<file path="src/rtl/alu_op_dispatcher.sv">
// alu_op_dispatcher: request FIFO feeding a launch/wait/respond sequencer with watchdog for the ALU control unit.
// Define ALU_DISP_STATS_EN to add the stat_done/stat_tmo response counters.
module alu_op_dispatcher #(
  parameter int WIDTH = 8,
  parameter int DEPTH = 2,
  parameter int TIMEOUT = 64
) (
  input  logic             clk,
  input  logic             rst,
  input  logic             req_valid,
  output logic             req_ready,
  input  logic [1:0]       req_op,
  input  logic [WIDTH-1:0] req_x,
  input  logic [WIDTH-1:0] req_y,
  output logic             cu_start,
  output logic [1:0]       cu_op,
  output logic [WIDTH-1:0] op_x,
  output logic [WIDTH-1:0] op_y,
  input  logic             cu_finish,
  input  logic [WIDTH-1:0] dp_hi,
  input  logic [WIDTH-1:0] dp_lo,
  output logic             rsp_valid,
  input  logic             rsp_ready,
  output logic [1:0]       rsp_op,
  output logic [WIDTH-1:0] rsp_hi,
  output logic [WIDTH-1:0] rsp_lo,
  output logic             rsp_timeout
`ifdef ALU_DISP_STATS_EN
  , output logic [15:0]    stat_done,
  output logic [7:0]       stat_tmo
`endif
);
  localparam int AW = $clog2(DEPTH);
  localparam int CW = $clog2(TIMEOUT);
  localparam int EW = 2 + 2 * WIDTH;
  typedef enum logic [1:0] {IDLE, LAUNCH, WAIT, RESP} state_t;
  state_t state, state_nx;
  logic [EW-1:0] mem [DEPTH];
  logic [AW-1:0] wr_ptr, rd_ptr;
  logic [AW:0] count, count_nx;
  logic [CW-1:0] wd;
  logic full, push, pop, tmo, done;
  assign push = req_valid & ~full;
  assign pop = (state == IDLE) && (count != '0);
  // ready drops combinationally with reset so it reads 0 while held, 1 right after release
  assign req_ready = rst & ~full;
  assign count_nx = count + (AW+1)'(push) - (AW+1)'(pop);
  assign tmo = wd == CW'(TIMEOUT - 1);
  assign done = (state == WAIT) && (cu_finish || tmo);
  assign cu_start = state == LAUNCH;
  assign rsp_valid = state == RESP;
  always_comb begin
    state_nx = state;
    case (state)
      IDLE:    state_nx = pop ? LAUNCH : IDLE;
      LAUNCH:  state_nx = WAIT;
      WAIT:    state_nx = done ? RESP : WAIT;
      default: state_nx = rsp_ready ? IDLE : RESP;
    endcase
  end
  always_ff @(posedge clk or negedge rst)
    if (!rst) state <= IDLE;
    else state <= state_nx;
  always_ff @(posedge clk)
    if (push) mem[wr_ptr] <= {req_op, req_x, req_y};
  always_ff @(posedge clk or negedge rst) begin
    if (!rst) begin
      wr_ptr <= '0;
      rd_ptr <= '0;
      count <= '0;
      full <= 1'b0;
      wd <= '0;
      cu_op <= '0;
      op_x <= '0;
      op_y <= '0;
      rsp_op <= '0;
      rsp_hi <= '0;
      rsp_lo <= '0;
      rsp_timeout <= 1'b0;
    end else begin
      if (push) wr_ptr <= wr_ptr + AW'(1);
      if (pop) begin
        rd_ptr <= rd_ptr + AW'(1);
        {cu_op, op_x, op_y} <= mem[rd_ptr];
      end
      count <= count_nx;
      full <= count_nx == (AW+1)'(DEPTH);
      // stops at TIMEOUT-1 because WAIT exits there, so it never wraps
      wd <= (state == WAIT && !tmo) ? wd + CW'(1) : '0;
      if (done) begin
        rsp_op <= cu_op;
        rsp_hi <= cu_finish ? dp_hi : '0;
        rsp_lo <= cu_finish ? dp_lo : '0;
        rsp_timeout <= ~cu_finish;
      end
    end
  end
`ifdef ALU_DISP_STATS_EN
  always_ff @(posedge clk or negedge rst) begin
    if (!rst) begin
      stat_done <= '0;
      stat_tmo <= '0;
    end else if (rsp_valid && rsp_ready) begin
      if (!rsp_timeout) stat_done <= stat_done + 16'd1;
      else if (stat_tmo != 8'hff) stat_tmo <= stat_tmo + 8'd1;
    end
  end
`endif
endmodule

</file>
<file path="config.mk">
export PLATFORM = asap7
export DESIGN_NAME = alu_op_dispatcher
export DESIGN_NICKNAME = d
export VERILOG_FILES = /design/src/rtl/alu_op_dispatcher.sv
export SDC_FILE = /design/constraint.sdc
export NUM_CORES = 1
export LEC_CHECK = 0
export ABC_AREA = 1
export BUFFER_PORTS_ARGS = -buffer_cell BUFx2_ASAP7_75t_R
export CAP_MARGIN = 5
export CORE_MARGIN = 2
export CORE_UTILIZATION = 45
export CORNER = TC
export CTS_CLUSTER_DIAMETER = 15
export DETAILED_ROUTE_END_ITERATION = 10
export GPL_ROUTABILITY_DRIVEN = 0
export HOLD_SLACK_MARGIN = 12.0
export PLACE_DENSITY = 0.7
export SYNTH_ARGS = -nofsm -noshare
export SYNTH_HDL_FRONTEND = slang
export SYNTH_SLANG_ARGS = --single-unit
</file>
<file path="constraint.sdc">
# times in ps, capacitances in fF
create_clock -name clk -period 240 [get_ports clk]
set_clock_uncertainty 15 [all_clocks]
set_input_delay 48 -clock clk [delete_from_list [all_inputs] [get_ports clk]]
set_output_delay 48 -clock clk [all_outputs]
set_load 0.5 [all_outputs]
</file>
---- Word-level counts from Yosys, hierarchy flattened ----
Memories as Yosys holds them, arrays and structs flattened. A register that Yosys moved wholly into a read port is not among the register bits.
Index checks and enable logic that the tools add are counted.
word-level totals
  flip-flop bits (word level) ............. 32
  RAM bits ................................ 36
  input bits .............................. 39
  output and inout bits ................... 40
  logic and storage cells ................. 42
  memories kept ........................... 1
memory list
  memory  words  bits a word  read ports  clocked after memory_dff  wr ports  RTL line  RTL
  mem     2      18           1           1                         1         38        logic [EW-1:0] mem [DEPTH];
cells by class
  add/subtract/negate cells ............... 5
  eq/ne operators ......................... 5
  mux-type cells .......................... 9
  bitwise gates (word level) .............. 4
  reductions and logical operators ........ 8
operators by type and width
  cell                                           count
  two-way mux 8 bit                              2
  adder 6 x 1 -> 6 bit, second input constant    1
  == test 2 bit, second input constant           3
  == test 6 bit, second input constant           1
  two-way mux 6 bit                              1
  case mux 2 bit (3 select lines)                1
  two-way mux 1 bit                              4
  logical AND 1 bit                              3
  adder 1 bit, second input constant             2
  adder 2 x 1 -> 2 bit                           1
  AND 1 bit                                      2
  == test 2 x 1 -> 1 bit, second input constant  1
  zero test 1 bit                                2
  zero test 2 bit                                1
  two-way mux 2 bit                              1
  inverter 1 bit                                 2
  nonzero test 2 bit                             1
  subtractor 2 x 1 -> 2 bit                      1
  logical OR 1 bit                               1

---- Logic depth before layout (Yosys ltp) ----
Gate-level depths: netlist of the first run.
  word-level depth ........................ 5
  depth in mapped cells ................... 7
  depth with buffers taken out ............ 7

---- Worst setup path after synthesis of the first run ----
Ideal clock, no wire load.
  path kind ............................... register to register
  start point ............................. register state[1]
  end point ............................... register rsp_hi[0]
  setup time .............................. 26.9 ps
  arrival ................................. 196.9 ps
  data required time ...................... 198.1 ps
  setup slack ............................. 1.1 ps
  stages on the path, launching flop included .. 7
  buffers on the path ..................... 1
  clock period less this slack ............ 238.9 ps
  cell sequence ........................... DFFASRHQNx1 INVx2 NAND2x2 INVx3 AND2x4 BUFx3 OAI21x1
on the way
  longest elaborated chain between the ends .. 2
RTL lines
  element                   RTL line  RTL
  start: declaration        37        state_t state, state_nx;
  start signal: assignment  63        else state <= state_nx;
  == test 2 bit             49        assign done = (state == WAIT) && (cu_finish || tmo);
  logical AND 1 bit         49
  end signal: assignment    92        rsp_hi <= cu_finish ? dp_hi : '0;
  end: declaration          25        output logic [WIDTH-1:0] rsp_hi,
Every way passes these cells.
A chain may end at the register's enable or synchronous reset.

---- Final worst setup path of the first run ----
  start point ............................. register state[1]
  end point ............................... output port rsp_valid
on the way
  longest elaborated chain between the ends .. 1
RTL lines
  element           RTL line  RTL
  == test 2 bit     51        assign rsp_valid = state == RESP;
  end: declaration  22        output logic rsp_valid,
Every way passes these cells.

==> flow_summary.json, run 1 <==
{
  "period_share": 1.069,
  "clkSinkCount": 86,
  "hp-class": "in -> async",
  "diodes": 0,
  "timing.critical_path.buf_inv": 2,
  "placementRows": 40,
  "cellPowerDensity_nw_per_um2": 28040,
  "drive_above_1_share": 0.4571,
  "final.min_clock_period_ps": 256.5,
  "vdd_ir_drop_max_mv": 12.28,
  "io-pin-count": 79,
  "start_util": 0.4699,
  "final_util": 0.6246,
  "max_freq_mhz": 3898,
  "grt_overflow": 0,
  "synthDistinctLibCells": 30,
  "syn2layout_area_growth_pct": 32.93,
  "ys_top_cells_by_area": "DFFASRHQNx1 (34%), DFFHQNx1 (19%), NAND2x1 (7.2%)",
  "coreArea_um2": 119.6,
  "grt_use_total": 0.06049,
  "maxSlewHeadroom": 0.5040,
  "root_buffer": "BUFx4",
  "vias": 3890,
  "cpMaxStageDelayCell": "DFFASRHQNx1",
  "path_class": "reg -> out",
  "hpwl_um": 763.3,
  "path_clk_slew_ps": 26,
  "critPathArrivalTime_ps": 194,
  "first_iter_violations": 57,
  "drt-vias-per-instance": 5.763,
  "critPathLaunchType": "flop",
  "die_height_um": 15.17,
  "crit_path_max_incr_delay_ps": 72,
  "yosysMostFrequentCell": "DFFASRHQNx1",
  "crit_chain": "BUFx3, NOR2x2, BUFx3",
  "yosysWarnings": 1,
  "avgRoutedWirePerCell_um": 1.679,
  "p_leak_uw": 0.05338,
  "ys_async_sr_fraction": 0.5814,
  "ys_seq_area_frac": 0.5243,
  "numCtsBuffers": 9,
  "clk_latency_ps": 64,
  "max-clock-path-buffers": 2,
  "place_area_um2": 66.34,
  "ys_top_cells_by_count": "DFFASRHQNx1 (50), NAND2x1 (46), INVx1 (44), DFFHQNx1 (36), AO21x1 (25)",
  "syn_inst": 366,
  "crit_path_frequent_cell": "BUFx3",
  "synthFlopType": "DFFASRHQNx1",
  "synth.avg_cell_area_um2": 0.1535,
  "hold_viol_final": 0,
  "grt_setup_unrepaired": "yes",
  "violations": "negative setup slack",
  "place_ws_ps": 0.1387,
  "synth_top_cell_area_share": 0.3374,
  "wl_mm": 1.133,
  "maxCapViolCount": 0,
  "required_ps": 177,
  "yosys.area.top_type": "DFFASRHQNx1",
  "fp.dieArea_um2": 230.2,
  "total_power_uw": 2094,
  "finalSetupViolCount": 23,
  "io_buffers": 78,
  "grt_first_pass_wirelength_mm": 1.830,
  "finalSetupTns_ps": -224.9,
  "finalNetCount": 629,
  "worst-path-max-fanout": 3,
  "grt_max_degree": 51,
  "critPathTopFamily": "flip-flops",
  "syn-cell-area_um2": 56.18,
  "status": "complete, but fails checks",
  "ant_nets": 0,
  "drv_slew": 0,
  "grt_pass1_vias": 3870,
  "cts_tree": "built",
  "htree_num_levels": 3,
  "die_x_um": 15.17,
  "final.setup.worst_slack_ps": -16.55,
  "stdcell_area_um2": 74.68,
  "synth-seq-cells": 86,
  "crit_path_end_kind": "output pin",
  "tightest_slew_ps": 158.7,
  "drc": 0,
  "drt_pass1_iterations": 2
}
cells by family after synthesis:
family,count (synthesis),synth area share
and+or+nand+nor,113,0.1913
AOI/OAI and AO/OA,97,0.1993
DFF,86,0.5243
buffers and inverters,65,0.07293
xor gates and xnor gates,4,0.01142
other,1,0.0007786
stage by stage:
step	hold WS, ps	cells
3_5_place_dp	41.84	575
2_1_floorplan	11.84	415
4_1_cts	19.33	670
5_1_grt	18.43	675
3_3_place_gp	41.33	575
6_report	19.01	675
routing by layer:
layer  up-vias  track usage  wire, um
M1        1559            -         -
M2        2110       0.1233       424
M3         170       0.1248       562
M4          51      0.01931        88
M5           0      0.02795        58
M6           0            0         0
M7           -            0         0
sequential cells by signal (all words and copies together) (netlist names), 6 cells and up:
| register | count |
|---|---|
| mem | 36 |
| op_x | 8 |
| op_y | 8 |
| rsp_hi | 8 |
| rsp_lo | 8 |
| wd | 6 |
worst paths after layout:
| check | start | endpoint | slack, ps | depth (start not counted) |
|---|---|---|---|---|
| max | state[1] | rsp_valid | -17 | 3 |
| min | rst | wd[2] | 19 | 3 |
| max reg2reg | state[1] | op_x[7] | -13 | 7 |
| min reg2reg | rsp_hi[0] | rsp_hi[0] | 40 | 1 |
| max in group asynchronous | rst | cu_op[0] | 147 | 3 |
| min in group clk | dp_lo[6] | rsp_lo[6] | 21 | 5 |
worst reg2reg max path, stage delays in order (launching register included):
cell and delay, ps:
DFFASRHQNx1 72, BUFx3 28, BUFx6f 17, NAND2x2 15, NOR2x2 26, INVx8 24
AOI211x1 20, AO21x2 31
placed cells by master (no fill, tap or decap), types with 3 or more instances in the layout:
| master | netlist | layout |
|---|---|---|
| NAND2x2 | 5 | 5 |
| NAND2x1 | 46 | 46 |
| TIEHIx1 | 1 | 50 |
| AOI211x1 | 18 | 18 |
| AND2x2 | 21 | 21 |
| AND3x1 | 5 | 5 |
| DFFHQNx1 | 36 | 36 |
| OA21x2 | 18 | 18 |
| NOR2x1 | 23 | 22 |
| INVx3 | 1 | 4 |
| INVx1 | 44 | 43 |
| INVx2 | 3 | 4 |
| OAI21x1 | 21 | 21 |
| XOR2x2 | 4 | 4 |
| AO21x1 | 25 | 25 |
| BUFx4 | 0 | 9 |
| DFFASRHQNx1 | 50 | 50 |
| BUFx6f | 4 | 7 |
| OR3x1 | 3 | 3 |
| BUFx3 | 5 | 23 |
| AO21x2 | 12 | 12 |
| NOR2x2 | 4 | 5 |
| BUFx2 | 4 | 150 |
| AOI21x1 | 3 | 3 |
report_power, final:
group | total, uW | switching, uW | leakage, uW | internal [uW]
logic | 989 | 468 | 0.0350 | 520
registers | 877 | 133 | 0.0167 | 744
clock network | 229 | 141 | 0.00164 | 87.5
layout make-up:
class	instances	area (um^2)
Fill cell	630	44.88
Tie cell	50	2.187
Timing Repair inverter	1	0.08748
Inverter	49	2.333
Clock buffer	12	1.137
Sequential cell	86	29.45
Timing Repair Buffer	178	14.01
Tap cell	80	2.333
Multi-Input combinational cell	215	22.82
Clock inverter	4	0.3208
timing repair:
action	CTS	global route
hold buffers	72	0
setup endpoints to repair	6	54
gates cloned	1	3
gates resized for setup	6	13
pin swaps	3	9
setup buffers	7	2
hold endpoints to repair	88	0
Power figures use the tool's default switching activity.
==> run 2, diff against run 1 <==
--- a/config.mk
+++ b/config.mk
@@ -9,13 +9,12 @@
 export BUFFER_PORTS_ARGS = -buffer_cell BUFx2_ASAP7_75t_R
 export CAP_MARGIN = 5
 export CORE_MARGIN = 2
-export CORE_UTILIZATION = 45
+export CORE_UTILIZATION = 40
 export CORNER = TC
 export CTS_CLUSTER_DIAMETER = 15
 export DETAILED_ROUTE_END_ITERATION = 10
 export GPL_ROUTABILITY_DRIVEN = 0
 export HOLD_SLACK_MARGIN = 12.0
-export PLACE_DENSITY = 0.7
 export SYNTH_ARGS = -nofsm -noshare
 export SYNTH_HDL_FRONTEND = slang
 export SYNTH_SLANG_ARGS = --single-unit
==> flow_summary.json, run 2 (synthesis gave the netlist of run 1 again) <==
{
  "status": "complete, but fails checks",
  "violations": "negative setup slack",
  "coreArea_um2": 136.7,
  "largest-register": "mem",
  "clkSinkCount": 86,
  "period_share": 1.075,
  "ant_nets": 0,
  "drive_above_1_share": 0.4862,
  "place_area_um2": 66.72,
  "grt_max_degree": 51,
  "diodes": 0,
  "max_freq_mhz": 3876,
  "numCtsBuffers": 9,
  "layout_commonest_cell": "BUFx2",
  "hpwl_um": 770.4,
  "hp-class": "in -> async",
  "cellPowerDensity_nw_per_um2": 29320,
  "drt-vias-per-instance": 5.708,
  "path_class": "reg -> out",
  "wl_m2_um": 494,
  "timing.critical_path.buf_inv": 2,
  "max-clock-path-buffers": 2,
  "crit_path_end_kind": "output pin",
  "tightest_slew_ps": 164.7,
  "die_x_um": 15.85,
  "critPathTopFamily": "flip-flops",
  "crit_chain": "BUFx3, NOR2x2, BUFx3",
  "wl_m3_um": 592,
  "final.setup.worst_slack_ps": -18.03,
  "placementRows": 43,
  "final_cell_mix": "BUFx2 (149), DFFASRHQNx1 (50), TIEHIx1 (50)",
  "final.min_clock_period_ps": 258.0,
  "vdd_ir_drop_max_mv": 8.480,
  "finalSetupTns_ps": -77.88,
  "htree_num_levels": 3,
  "path_clk_slew_ps": 26,
  "crit_path_max_incr_delay_ps": 73,
  "wl_mm": 1.233,
  "io-pin-count": 79,
  "io_buffers": 78,
  "syn2layout_area_growth_pct": 39.81,
  "grt_pass1_vias": 3659,
  "finalNetCount": 649,
  "largest_reg_flops": 36,
  "wl_m4_um": 95,
  "drc": 0,
  "finalSetupViolCount": 14,
  "stdcell_area_um2": 78.54,
  "critPathLaunchType": "flop",
  "cpMaxStageDelayCell": "DFFASRHQNx1",
  "grt_first_pass_wirelength_mm": 1.757,
  "fp.dieArea_um2": 251.2,
  "drv_slew": 0,
  "first_iter_violations": 78,
  "clk_latency_ps": 65,
  "drt_pass1_iterations": 2,
  "cts_tree": "built",
  "vias": 4001,
  "hold_viol_final": 0,
  "grt_setup_unrepaired": "yes",
  "required_ps": 177,
  "worst-path-max-fanout": 3,
  "crit_path_frequent_cell": "BUFx3",
  "start_util": 0.4110,
  "fillCellCount": 725,
  "grt_use_total": 0.05413,
  "maxCapViolCount": 0,
  "p_leak_uw": 0.05980,
  "place_ws_ps": -1.276,
  "finalHoldWorstSlack_ps": 15.98,
  "die_height_um": 15.85,
  "grt_overflow": 0,
  "root_buffer": "BUFx4",
  "avgRoutedWirePerCell_um": 1.759,
  "maxSlewHeadroom": 0.4852,
  "critPathArrivalTime_ps": 195
}
==> run 2: changes by cell type in the layout (fill, tap and decap cells not counted), sizes merged <==
| cell | change |
|---|---|
| BUF | +15 |
| INV | +4 |
| AND2 | +1 |
==> run 2: worst register-to-register path: stages (launching register included) <==
cell and delay (ps):
DFFASRHQNx1 73, BUFx3 29, BUFx3 19, AND2x4 19, NAND3x2 18, AOI21x1 19, INVx1 13, NAND2x1 14
AOI21x1 14
==> run 2: metrics by stage <==
step | util | cells | power, uW
floorplan | - | 415 | 1610
global placement | 0.4882 | 582 | 1807
detailed placement | 0.4882 | 582 | 1820
CTS | 0.5474 | 675 | 2178
global route | 0.5747 | 701 | 2393
finish | 0.5747 | 701 | 2303
==> run 2: layout make-up <==
type	instances	area, um^2	share of cell area
Sequential cell	86	29.45	0.3750
Clock buffer	13	2.070	0.02636
Multi-Input combinational cell	216	23.31	0.2968
Tap cell	86	2.508	0.03193
Timing Repair inverter	6	0.6124	0.007797
Timing Repair Buffer	192	15.83	0.2016
Tie cell	50	2.187	0.02784
Clock inverter	3	0.2187	0.002784
Inverter	49	2.347	0.02989
==> run 2: routing by layer <==
| metal | global-route usage | vias up | part of all wire |
|---|---|---|---|
| M1 | - | 1600 | - |
| M2 | 0.1211 | 2172 | 0.40 |
| M3 | 0.1040 | 177 | 0.48 |
| M4 | 0.01920 | 52 | 0.077 |
| M5 | 0.02083 | 0 | 0.041 |
| M6 | 0 | 0 | 0 |
| M7 | 0 | - | 0 |
==> run 2: repair_timing <==
item                                   CTS  global route
endpoints found under the hold margin   84             0
cloned                                   0            12
gates resized for setup                  4            31
setup endpoints to repair                5            53
hold buffers                            72             0
pin swaps                                2            16
setup buffers                            6            15
==> run 2: path summary, 6_finish.rpt <==
kind / start / end / slack (ps) / depth (start not counted)
setup / recovery: state[1] / rsp_valid / -18 / 3
hold / removal: rst / rsp_lo[1] / 16 / 3
setup reg to reg: state[1] / full / -10 / 8
hold reg to reg: rsp_hi[4] / rsp_hi[4] / 40 / 1
max in group asynchronous: rst / rsp_hi[4] / 147 / 3
min in group clk: dp_hi[7] / rsp_hi[7] / 20 / 5
==> run 2: where the power goes <==
group,internal [uW],total (uW),switching [uW]
sequential,744,879,135
combinational,584,1100,515
clock,177,325,148
total,1500,2300,799
==> run 3, diff against run 2 <==
--- a/config.mk
+++ b/config.mk
@@ -9,12 +9,13 @@
 export BUFFER_PORTS_ARGS = -buffer_cell BUFx2_ASAP7_75t_R
 export CAP_MARGIN = 5
 export CORE_MARGIN = 2
-export CORE_UTILIZATION = 40
+export CORE_UTILIZATION = 51
 export CORNER = TC
 export CTS_CLUSTER_DIAMETER = 15
 export DETAILED_ROUTE_END_ITERATION = 10
 export GPL_ROUTABILITY_DRIVEN = 0
 export HOLD_SLACK_MARGIN = 12.0
+export PLACE_DENSITY = 0.78
 export SYNTH_ARGS = -nofsm -noshare
 export SYNTH_HDL_FRONTEND = slang
 export SYNTH_SLANG_ARGS = --single-unit
==> flow_summary.json, run 3 (synthesis gave the netlist of run 1 again) <==
{
  "drv_slew": 0,
  "p_leak_uw": 0.06197,
  "root_buffer": "BUFx2",
  "ant_nets": 0,
  "drt-vias-per-instance": 5.774,
  "first_iter_violations": 77,
  "io-pin-count": 79,
  "drive_above_1_share": 0.5167,
  "drt_pass1_iterations": 2,
  "period_share": 1.139,
  "grt_max_degree": 51,
  "grt_pass1_vias": 3768,
  "tightest_slew_ps": 161.9,
  "maxCapViolCount": 0,
  "maxSlewHeadroom": 0.4942,
  "finalNetCount": 694,
  "reg2reg_from": "full",
  "cellPowerDensity_nw_per_um2": 27930,
  "reg2reg_depth": 8,
  "final.min_clock_period_ps": 273.4,
  "required_ps": 177,
  "r2r_end": "mem[1][6]",
  "die_height_um": 14.50,
  "regArea_um2": 29.45,
  "final_cell_mix": "BUFx2 (176), BUFx3 (62), DFFASRHQNx1 (50), TIEHIx1 (50), NAND2x1 (43)",
  "path_class": "reg -> out",
  "max_freq_mhz": 3658,
  "critPathArrivalTime_ps": 210,
  "violations": "negative setup slack",
  "grt_overflow": 0,
  "clk_latency_ps": 66,
  "crit_path_end_kind": "output pin",
  "status": "complete, but fails checks",
  "clkSinkCount": 86,
  "die_x_um": 14.50,
  "htree_num_levels": 3,
  "multi_input_area_um2": 22.99,
  "largest-register": "mem",
  "numCtsBuffers": 9,
  "grt_setup_unrepaired": "yes",
  "avgRoutedWirePerCell_um": 1.692,
  "final.setup.worst_slack_ps": -33.40,
  "finalSetupTns_ps": -245.3,
  "hpwl_um": 741.3,
  "grt_use_total": 0.06422,
  "hp-class": "in -> async",
  "layout_commonest_cell": "BUFx2",
  "rrSetupSlack_ps": -9,
  "critPathLaunchType": "flop",
  "grt_first_pass_wirelength_mm": 1.802,
  "vdd_ir_drop_max_mv": 11.00,
  "hold_viol_final": 0,
  "fp.dieArea_um2": 210.1,
  "drc": 0,
  "syn2layout_area_growth_pct": 43.68,
  "io_buffers": 78,
  "place_ws_ps": -0.7899,
  "worst-path-max-fanout": 4,
  "coreArea_um2": 106.9,
  "wl_mm": 1.245,
  "cts_tree": "built",
  "vias": 4250,
  "max-clock-path-buffers": 2,
  "finalSetupViolCount": 36,
  "placementRows": 38,
  "path_clk_slew_ps": 39,
  "largest_reg_flops": 36,
  "start_util": 0.5254,
  "fillCellCount": 506,
  "diodes": 0
}
-- run 3: cell types whose count changed in the layout (fill, tap and decap cells not counted), sizes merged --
cell and delta:
BUF +46, AND2 -1
-- run 3: critical path, cell delays in order (launching register included) --
cell	delay (ps)
DFFASRHQNx1	81
INVx2	15
BUFx3	20
NOR2x1	10
BUFx3	19
-- run 3: repair_timing --
| action | 4_1_cts | 5_1_grt |
|---|---|---|
| cloned | 1 | 10 |
| endpoints found under the setup margin | 11 | 73 |
| gates resized for setup | 7 | 54 |
| setup buffers | 6 | 28 |
| pin swaps | 1 | 15 |
| endpoints found under the hold margin | 105 | 40 |
| hold buffers | 72 | 30 |
-- run 3: cell type report --
| type | instances | share of cell area |
|---|---|---|
| tie | 50 | 0.02710 |
| tap | 76 | 0.02746 |
| multi-input combinational | 215 | 0.2849 |
| sequential | 86 | 0.3649 |
| clock buffer | 13 | 0.01283 |
| clock inverter | 3 | 0.002710 |
| timing repair buffer | 238 | 0.2415 |
| timing repair inverter | 6 | 0.009212 |
| inverter | 49 | 0.02944 |
-- run 3: through the flow --
stage / area [um^2] / std cells / hold WS [ps] / total power [uW] / util
finish: 80.71 / 736 / 16.01 / 2255 / 0.7548
global route: 80.71 / 736 / 12.34 / 2342 / 0.7548
CTS: 73.73 / 668 / 12.53 / 2065 / 0.6895
detailed placement: 66.40 / 573 / 41.68 / 1816 / 0.6209
global placement: 66.40 / 573 / 41.14 / 1801 / 0.6209
floorplan: 58.32 / 415 / 11.84 / 1610 / -
-- run 3: layer usage --
layer	wire, um	share of wire	global-route usage	vias to the layer above
M1	-	-	-	1689
M2	450	0.36	0.1418	2278
M3	642	0.52	0.1260	235
M4	102	0.082	0.02129	48
M5	50	0.040	0.02503	0
M6	0	0	0	0
M7	0	0	0	-
-- run 3: how the worst max path moves through the flow --
stage	from	end	slack (ps)	cells after the start
3_5_place_dp	state[1]	rsp_op[0]	-0.8	6
5_1_grt	state[1]	cu_start	-46	4
4_1_cts	state[1]	cu_start	-33	4
3_3_place_gp	state[1]	rsp_op[1]	3	6
2_1_floorplan	state[1]	rsp_hi[0]	1	6
6_report	state[1]	cu_start	-33	4
-- run 3: report_power, final --
group | switching [uW] | internal (uW) | leakage (uW)
Combinational | 532 | 641 | 0.0440
Clock | 140 | 65.9 | 0.00125
Sequential | 134 | 741 | 0.0167
